**src/rtl/uart_pkg.sv**
```systemverilog
// uart_pkg: shared state encoding and constants for the UART receive and transmit paths.
package uart_pkg;
    localparam int   UART_DATA_BITS    = 8;
    localparam logic UART_IDLE_LEVEL   = 1'b1;
    localparam int   UART_CLKS_PER_BIT = 1304;
    typedef enum logic [2:0] {IDLE, START, DATA, PARITY, STOP} uart_state_t;
endpackage

```
**src/rtl/uart_sync2.sv**
```systemverilog
// uart_sync2: two-flop synchronizer for an asynchronous line input; resets to the line idle level.
module uart_sync2
    import uart_pkg::*;
(
    input  logic clk,
    input  logic rst,
    input  logic i_d,
    output logic o_q
);
    logic r_s1, r_s2;
    always_ff @(posedge clk) begin
        if (rst) begin
            r_s1 <= UART_IDLE_LEVEL;
            r_s2 <= UART_IDLE_LEVEL;
        end else begin
            r_s1 <= i_d;
            r_s2 <= r_s1;
        end
    end
    assign o_q = r_s2;
endmodule

```
**src/rtl/uart_rx.sv**
```systemverilog
// uart_rx: 8N1 serial receiver with internal bit timing and one-cycle result strobes.
// Define UART_RX_PARITY_EN to insert an even-parity bit between the data and stop bits.
module uart_rx
    import uart_pkg::*;
#(
    parameter int CLKS_PER_BIT = UART_CLKS_PER_BIT
) (
    input  logic                      clk,
    input  logic                      rst,
    input  logic                      rx,
    output logic [UART_DATA_BITS-1:0] data_out,
    output logic                      data_valid,
    output logic                      frame_err,
    output logic                      parity_err,
    output logic                      busy
);
    localparam int            CW      = $clog2(CLKS_PER_BIT);
    localparam logic [CW-1:0] HALF_M1 = CW'(CLKS_PER_BIT / 2 - 1);
    localparam logic [CW-1:0] LAST    = CW'(CLKS_PER_BIT - 1);

    uart_state_t               r_state, w_next;
    logic [CW-1:0]             r_cnt;
    logic [2:0]                r_idx;
    logic [UART_DATA_BITS-1:0] r_shift;
    logic                      r_rx_d, r_valid, r_ferr;
    logic                      w_rx_s, w_fall, w_bit_end, w_half_end;
    logic                      w_shift, w_stop, w_cnt_clr, w_valid_set, w_ferr_set, w_par_bad;

    uart_sync2 u_sync (
        .clk(clk),
        .rst(rst),
        .i_d(rx),
        .o_q(w_rx_s)
    );

    assign w_fall     = r_rx_d & ~w_rx_s;
    assign w_bit_end  = r_cnt == LAST;
    assign w_half_end = r_cnt == HALF_M1;

    always_ff @(posedge clk) r_state <= rst ? IDLE : w_next;

    always_comb begin
        w_next = r_state;
        case (r_state)
            IDLE:    w_next = w_fall ? START : IDLE;
            START:   w_next = !w_half_end ? START : (w_rx_s ? IDLE : DATA);
`ifdef UART_RX_PARITY_EN
            DATA:    w_next = (w_bit_end && r_idx == 3'd7) ? PARITY : DATA;
            PARITY:  w_next = w_bit_end ? STOP : PARITY;
`else
            DATA:    w_next = (w_bit_end && r_idx == 3'd7) ? STOP : DATA;
`endif
            STOP:    w_next = w_bit_end ? IDLE : STOP;
            default: w_next = IDLE;
        endcase
    end

    // The counter restarts on every state change and at each full bit period.
    always_comb begin
        w_shift     = r_state == DATA && w_bit_end;
        w_stop      = r_state == STOP && w_bit_end;
        w_ferr_set  = w_stop && !w_rx_s;
        w_valid_set = w_stop && w_rx_s && !w_par_bad;
        w_cnt_clr   = r_state == IDLE || w_next != r_state || w_bit_end;
        busy        = r_state != IDLE;
    end

    always_ff @(posedge clk) begin
        if (rst) begin
            r_rx_d   <= UART_IDLE_LEVEL;
            r_cnt    <= '0;
            r_idx    <= '0;
            r_shift  <= '0;
            data_out <= '0;
            r_valid  <= 1'b0;
            r_ferr   <= 1'b0;
        end else begin
            r_rx_d  <= w_rx_s;
            r_cnt   <= w_cnt_clr ? '0 : r_cnt + 1'b1;
            r_idx   <= w_shift ? r_idx + 1'b1 : (r_state == DATA ? r_idx : 3'd0);
            if (w_shift) r_shift <= {w_rx_s, r_shift[UART_DATA_BITS-1:1]};
            if (w_valid_set) data_out <= r_shift;
            r_valid <= w_valid_set;
            r_ferr  <= w_ferr_set;
        end
    end

    assign data_valid = r_valid;
    assign frame_err  = r_ferr;

`ifdef UART_RX_PARITY_EN
    logic r_par, r_perr;
    assign w_par_bad = ^{r_shift, r_par};
    always_ff @(posedge clk) begin
        if (rst) begin
            r_par  <= 1'b0;
            r_perr <= 1'b0;
        end else begin
            if (r_state == PARITY && w_bit_end) r_par <= w_rx_s;
            r_perr <= w_stop && w_rx_s && w_par_bad;
        end
    end
    assign parity_err = r_perr;
`else
    assign w_par_bad  = 1'b0;
    assign parity_err = 1'b0;
`endif
endmodule
```
**config.mk**
```make
export PLATFORM = ihp-sg13g2
export DESIGN_NAME = uart_rx
export DESIGN_NICKNAME = d
export VERILOG_FILES = /design/src/rtl/uart_pkg.sv /design/src/rtl/uart_sync2.sv /design/src/rtl/uart_rx.sv
export SDC_FILE = /design/constraint.sdc
export NUM_CORES = 1
export LEC_CHECK = 0
export ABC_AREA = 1
export BUFFER_PORTS_ARGS = -buffer_cell sg13g2_buf_4
export CAP_MARGIN = 20
export CORE_ASPECT_RATIO = 1.4
export CORE_MARGIN = 20
export CORE_UTILIZATION = 45
export DETAILED_ROUTE_END_ITERATION = 16
export PLACE_DENSITY = 0.71
export RECOVER_POWER = 50
export SLEW_MARGIN = 10
export SYNTH_ARGS = -nofsm -noshare
export SYNTH_HDL_FRONTEND = slang
export SYNTH_SLANG_ARGS = --single-unit
export TNS_END_PERCENT = 100
```
**constraint.sdc**
```tcl
create_clock -name clk -period 1.4 [get_ports clk]
set_clock_uncertainty 0.1 [all_clocks]
set_input_delay 0.28 -clock clk [delete_from_list [all_inputs] [get_ports clk]]
set_output_delay 0.28 -clock clk [all_outputs]
set_load 0.01 [all_outputs]
```
==> results of run 1 <==
worst max-delay path: stages, from the launching register on:
cell and delay, ns:
dfrbpq_1 0.23, nor2_2 0.09, nand2_1 0.07, nor4_2 0.12, nand2_2 0.09, nor2b_1 0.11, buf_8 0.11, buf_2 0.11
o21ai_1 0.07, a21oi_1 0.07
path summary, 6_finish.rpt:
kind,from,slack [ns],endpoint,cells past startpoint
hold / removal,rx,0.12,u_sync.r_s1,2
setup / recovery,r_cnt[6],0.12,r_shift[3],9
hold reg to reg,u_sync.r_s1,0.18,u_sync.o_q,1
setup reg to reg,r_cnt[6],0.12,r_shift[3],9
per-layer routing:
metal | part of all wire (%) | track usage, % | vias up | wire (µm)
Metal4 | 1.5 | 0 | 0 | 73
Metal5 | 0 | 0 | - | 0
Metal3 | 38 | 6.61 | 21 | 1830
Metal2 | 61 | 13.4 | 605 | 2970
Metal1 | - | - | 806 | -
area by class of cell:
cell class	instances	area (µm²)
Fill cell	430	3120
Clock buffer	9	131
Multi-Input combinational cell	140	1240
Sequential cell	38	1860
Timing Repair Buffer	33	318
Tie cell	39	283
Clock inverter	2	10.9
Inverter	21	116
cells in the final DEF, fill, tap and decap left out:
cell            n
a21oi_1        18
a22oi_1         1
and2_1          1
buf_1          22
buf_2           2
buf_4          11
buf_8           1
dfrbpq_1       38
dlygate4sd2_1   6
inv_1          22
inv_2           1
nand2_1        27
nand2_2         4
nand2b_1       13
nand3_1         8
nand4_1         2
nor2_1         33
nor2_2          2
nor2b_1         3
nor2b_2         1
nor3_1          8
nor3_2          4
nor4_2          1
o21ai_1        11
tiehi          38
tielo           1
xnor2_1         2
xor2_1          1
sequential cells by signal (all words and copies together) (netlist names):
register,cells
data_out,8
data_valid,1
frame_err,1
r_cnt,11
r_idx,3
r_rx_d,1
r_shift,8
r_state,3
u_sync.o_q,1
u_sync.r_s1,1
repair_timing:
action | in CTS | in global routing
endpoints found under the hold margin | 0 | 0
setup endpoints to repair | 0 | 7
setup buffers | 0 | 5
hold buffers | 0 | 0
resized for setup | 0 | 1
metrics by stage:
step / worst slack (ns) / total power, mW
2_1_floorplan: 0.284 / 1.51
3_3_place_gp: 0.122 / 1.52
3_5_place_dp: 0.110 / 1.52
4_1_cts: 0.0894 / 2.01
5_1_grt: 0.00154 / 2.06
6_report: 0.121 / 1.99
power breakdown:
group,switching [mW],internal (mW)
Combinational,0.0281,0.00970
Sequential,0.00247,1.46
Clock,0.243,0.240
logic make-up after synthesis:
family | Yosys count | synth area share (%)
flip-flops | 38 | 56.6
AND/OR/NAND/NOR | 107 | 27.8
buffers and inverters | 28 | 5.46
XOR/XNOR | 3 | 1.32
other | 2 | 0.442
AO/OA/AOI/OAI | 30 | 8.33
==> results.sh, run 1 <==
export IMPL_holdCritPathClass="in2reg"
export IMPL_port_buffers=13
export IMPL_synthToLayoutAreaGrowth_pct=20.4
export IMPL_grt_pass1_wl_mm=8.11
export IMPL_root_buffer="buf_4"
export IMPL_grt_usage_pct=4.78
export IMPL_cts_buffers=9
export IMPL_ant_nets=0
export IMPL_p_leak_nw=202
export IMPL_firstDrtPassIters=4
export IMPL_antenna_found_initial=0
export IMPL_synth_distinct_cells=26
export IMPL_vias_per_cell=5.08
export IMPL_hold_violations=0
export IMPL_tap_cells=0
export IMPL_end_kind="flip-flop"
export IMPL_slew_headroom_pct=91.4
export IMPL_worst_hold_slack_ns=0.121
export IMPL_syn_area_um2=3290
export IMPL_setup_viol=0
export IMPL_dieHeight_um=141
export IMPL_maxCapViolCount=0
export IMPL_power_density_nw_per_um2=502
export IMPL_critical_path_class="reg2reg"
export IMPL_fin_crit_sh_pct=91.4
export IMPL_synth_top_cell_area_share_pct=56.6
export IMPL_wl_mm=4.88
export IMPL_rsz0062_at_grt="false"
export IMPL_clkTransAtPathRegs_ns=0.04
export IMPL_cp_arrival_ns=1.28
export IMPL_period_needed_ns=1.28
export IMPL_synthTopCellsByCount="dfrbpq_1 (38), nor2_1 (33), nand2_1 (27)"
export IMPL_avgRoutedWirePerCell_um=17.3
export IMPL_core_um2=7080
export IMPL_ys_top_cells_by_area="dfrbpq_1 (57%), nor2_1 (7.3%), nand2_1 (6.0%)"
export IMPL_synth_area_per_cell_um2=15.8
export IMPL_synth_top_area_cell="dfrbpq_1"
export IMPL_io_pin_count=15
export IMPL_design_area_um2=3960
export IMPL_cts_buffer_depth=2
export IMPL_clk_latency_ns=0.23
export IMPL_h_tree_depth=3
export IMPL_overflow=0
export IMPL_drv_fanout=0
export IMPL_cp_start_kind="flip-flop"
export IMPL_cts_tree="done"
export IMPL_postPlaceCellArea_um2=3810
export IMPL_clock_sinks=38
export IMPL_outcome="complete, no violations"
export IMPL_dp_cells=266
export IMPL_cp_required_ns=1.40
export IMPL_slew_violations=0
export IMPL_num_rows=26
export IMPL_nets=285
export IMPL_yosys_warnings=1
export IMPL_diodes=0
export IMPL_post_dp_hpwl_mm=3.81
export IMPL_seq_area_frac_synth_pct=56.6
export IMPL_tns_ns=0
export IMPL_synth_most_common_cell="dfrbpq_1"
export IMPL_ys_ff_latch=38
export IMPL_fin_util_pct=55.9
export IMPL_ys_flop_type="dfrbpq_1"
export IMPL_critical_path_max_fanout=8
export IMPL_synth_cells=208
export IMPL_worst_pin_slew_ns=0.215
export IMPL_grt_pass1_vias=1403
export IMPL_gp_congestion=0.466
export IMPL_drive_gt1_share_pct=9.57
export IMPL_dieWidth_um=112
export IMPL_grt_max_degree=9
export IMPL_drt_iter0_drc=71
export IMPL_dieArea_um2=15800
export IMPL_initial_core_util_pct=46.5
export IMPL_via_count=1432
export IMPL_ir_worst_vdd_uv=5650
export IMPL_drc_errors=0
export IMPL_instances_no_fill=282
export IMPL_clock_fmax_mhz=782
(Power assumes the default switching activity.)
==> run 2, diff against run 1 <==
--- a/config.mk
+++ b/config.mk
@@ -5,17 +5,17 @@
 export SDC_FILE = /design/constraint.sdc
 export NUM_CORES = 1
 export LEC_CHECK = 0
-export ABC_AREA = 1
 export BUFFER_PORTS_ARGS = -buffer_cell sg13g2_buf_4
 export CAP_MARGIN = 20
 export CORE_ASPECT_RATIO = 1.4
 export CORE_MARGIN = 20
 export CORE_UTILIZATION = 45
 export DETAILED_ROUTE_END_ITERATION = 16
-export PLACE_DENSITY = 0.71
+export PLACE_DENSITY = 0.7
 export RECOVER_POWER = 50
 export SLEW_MARGIN = 10
 export SYNTH_ARGS = -nofsm -noshare
 export SYNTH_HDL_FRONTEND = slang
+export SYNTH_HIERARCHICAL = 1
 export SYNTH_SLANG_ARGS = --single-unit
 export TNS_END_PERCENT = 100
==> run 2 against run 1 <==
Maximum frequency down 1.7%. Clock power down 0.8%. Cell count down 12%. Worst hold slack better by 0.019 ns. Critical path type unchanged. Non-clock buffer count down 3. Highest routed layer unchanged. Largest power group unchanged. Synthesized cell count down 13%.
==> results.sh, run 2 <==
export IMPL_worst_hold_slack_ns=0.141
export IMPL_yosys_warnings=4
export IMPL_cts_tree="done"
export IMPL_drt_iter0_drc=57
export IMPL_cp_slowest_stage_delay_ns=0.38
export IMPL_tap_cells=0
export IMPL_grt_usage_pct=4.65
export IMPL_postPlaceCellArea_um2=3920
export IMPL_synth_top_area_cell="dfrbpq_1"
export IMPL_cts_buffers=9
export IMPL_diodes=0
export IMPL_post_dp_hpwl_mm=3.82
export IMPL_critical_path_max_fanout=8
export IMPL_root_buffer="buf_4"
export IMPL_grt_pass1_vias=1315
export IMPL_initial_core_util_pct=47.8
export IMPL_postCtsResizedCells=0
export IMPL_firstDrtPassIters=4
export IMPL_slew_headroom_pct=89.3
export IMPL_maxCapViolCount=0
export IMPL_gp_congestion=0.457
export IMPL_fill_cells=410
export IMPL_ys_top_cells_by_area="dfrbpq_1 (54%), mux2_1 (9.5%), nor2b_1 (4.5%)"
export IMPL_largest_register_ffs=11
export IMPL_synth_most_common_cell="dfrbpq_1"
export IMPL_design_area_um2=4040
export IMPL_synth_area_per_cell_um2=19.1
export IMPL_ir_worst_vdd_uv=2640
export IMPL_ys_ff_latch=38
export IMPL_overflow=0
export IMPL_num_rows=26
export IMPL_instances_no_fill=248
export IMPL_synthToLayoutAreaGrowth_pct=17.3
export IMPL_crit_buf_inv=0
export IMPL_tns_ns=0
export IMPL_fin_total_pwr_mw=1.98
export IMPL_seq_power_share_pct=74.0
export IMPL_p_sw_mw=0.269
export IMPL_hold_violations=0
export IMPL_post_cts_setup_buffers=0
export IMPL_final_cell_mix="dfrbpq_1 (38), tiehi (38), mux2_1 (18)"
export IMPL_avgRoutedWirePerCell_um=19.8
export IMPL_core_um2=7220
export IMPL_seq_area_frac_synth_pct=54.0
export IMPL_port_buffers=13
export IMPL_holdCritPathClass="in2reg"
export IMPL_clock_fmax_mhz=769
export IMPL_wl_mm=4.91
export IMPL_top_regs="r_cnt x11, data_out x8, r_shift x8"
export IMPL_regArea_um2=1860
export IMPL_syn_area_um2=3450
export IMPL_ys_flop_type="dfrbpq_1"
export IMPL_grt_max_degree=9
export IMPL_power_density_nw_per_um2=490
export IMPL_dp_cells=237
export IMPL_p_leak_nw=210
export IMPL_dieArea_um2=16400
export IMPL_hold_buffers=0
export IMPL_synth_distinct_cells=31
export IMPL_worst_pin_slew_ns=0.268
export IMPL_regMostFlops="r_cnt"
export IMPL_outcome="complete, no violations"
export IMPL_intPower_mw=1.71
export IMPL_cp_required_ns=1.41
export IMPL_worstPathCellList="nor2b_2 > nand4_1 > or4_2 > mux2_1"
export IMPL_slew_violations=0
export IMPL_end_kind="flip-flop"
export IMPL_multi_input_area_um2=1420
export IMPL_synth_cells=181
export IMPL_cp_slowest_cell="or4_2"
export IMPL_rsz0062_at_grt="false"
export IMPL_io_pin_count=15
export IMPL_drc_errors=0
export IMPL_fin_util_pct=56.0
export IMPL_cp_arrival_ns=1.31
export IMPL_period_needed_ns=1.30
export IMPL_pwr_share_comb_pct=1.9
export IMPL_critical_path_class="reg2reg"
export IMPL_synthTopCellsByCount="dfrbpq_1 (38), mux2_1 (18), nor2b_1 (17)"
export IMPL_ant_nets=0
export IMPL_drive_gt1_share_pct=7.26
export IMPL_dieWidth_um=114
export IMPL_setup_ws_ns=0.0991
export IMPL_cp_start_kind="flip-flop"
export IMPL_clock_sinks=38
export IMPL_vias_per_cell=5.21
export IMPL_fin_crit_sh_pct=92.9
export IMPL_grt_pass1_wl_mm=7.98
export IMPL_cts_buffer_depth=2
export IMPL_switching_share_pct=13.6
export IMPL_drv_fanout=0
export IMPL_nets=251
export IMPL_setup_viol=0
export IMPL_p_clk_share_pct=24.1
export IMPL_synth_top_cell_area_share_pct=54.0
export IMPL_clk_latency_ns=0.23
export IMPL_antenna_found_initial=0
export IMPL_clkTransAtPathRegs_ns=0.04
export IMPL_via_count=1293
export IMPL_crit_family="simple AND/OR/NAND/NOR gates"
export IMPL_dieHeight_um=144
export IMPL_h_tree_depth=3
export IMPL_dp_slack_ns=0.0881
[run 2: changes by cell type after synthesis, moves of 4 or more]
cell	previous run	this run
nor2_1	33	9
mux2_1	0	18
nand2_1	27	9
a21oi_1	18	2
nor2b_1	3	17
inv_1	20	8
and3_1	0	11
nand2b_1	13	3
o21ai_1	11	4
nand2_2	4	0
xnor2_1	2	6
[run 2: final timing paths]
path | end | slack (ns) | depth (start not counted) | startpoint
setup / recovery | data_out[4] | 0.1 | 4 | r_cnt[8]
hold / removal | u_sync/r_s1 | 0.14 | 2 | rx
setup reg to reg | data_out[4] | 0.1 | 4 | r_cnt[8]
hold reg to reg | u_sync/o_q | 0.19 | 1 | u_sync/r_s1
[run 2: power groups by stage]
stage	Combinational, mW	Sequential, mW	Clock [mW]
finish	0.0373	1.47	0.478
floorplan	0.0270	1.48	0
global route	0.0433	1.46	0.540
CTS	0.0375	1.47	0.500
global placement	0.0374	1.48	0
detailed placement	0.0375	1.48	0
[run 2: cell type report]
cell class              count  area share [%]
flip-flops and latches     38            46.0
clock buffers               9            3.23
inverters                   8            1.08
multi-input cells         122            35.1
clock inverters             2           0.269
repair buffers             30            7.31
tie cells                  39            7.00
[run 2: kinds of logic after synthesis]
kind of cell           count (synthesis)  synth area share, %
AO/OA/AOI/OAI                          9                 2.74
XOR/XNOR                              10                 4.21
buffers and inverters                 18                 4.31
flip-flops                            38                 54.0
multiplexers                          18                 9.47
other                                  3                0.631
AND/OR/NAND/NOR                       85                 24.7
[run 2: layer usage]
metal | wire length [µm] | vias to the layer above | global-route usage [%]
Metal1 | - | 740 | -
Metal2 | 3070 | 537 | 13.8
Metal3 | 1780 | 16 | 5.81
Metal4 | 66 | 0 | 0
Metal5 | 0 | - | 0
[run 2: worst reg2reg max path: cells and delay by family, from the launching register on]
family / cells / stage delay (ns)
and+or+nand+nor: 3 / 0.70
DFF: 1 / 0.22
muxes: 1 / 0.17
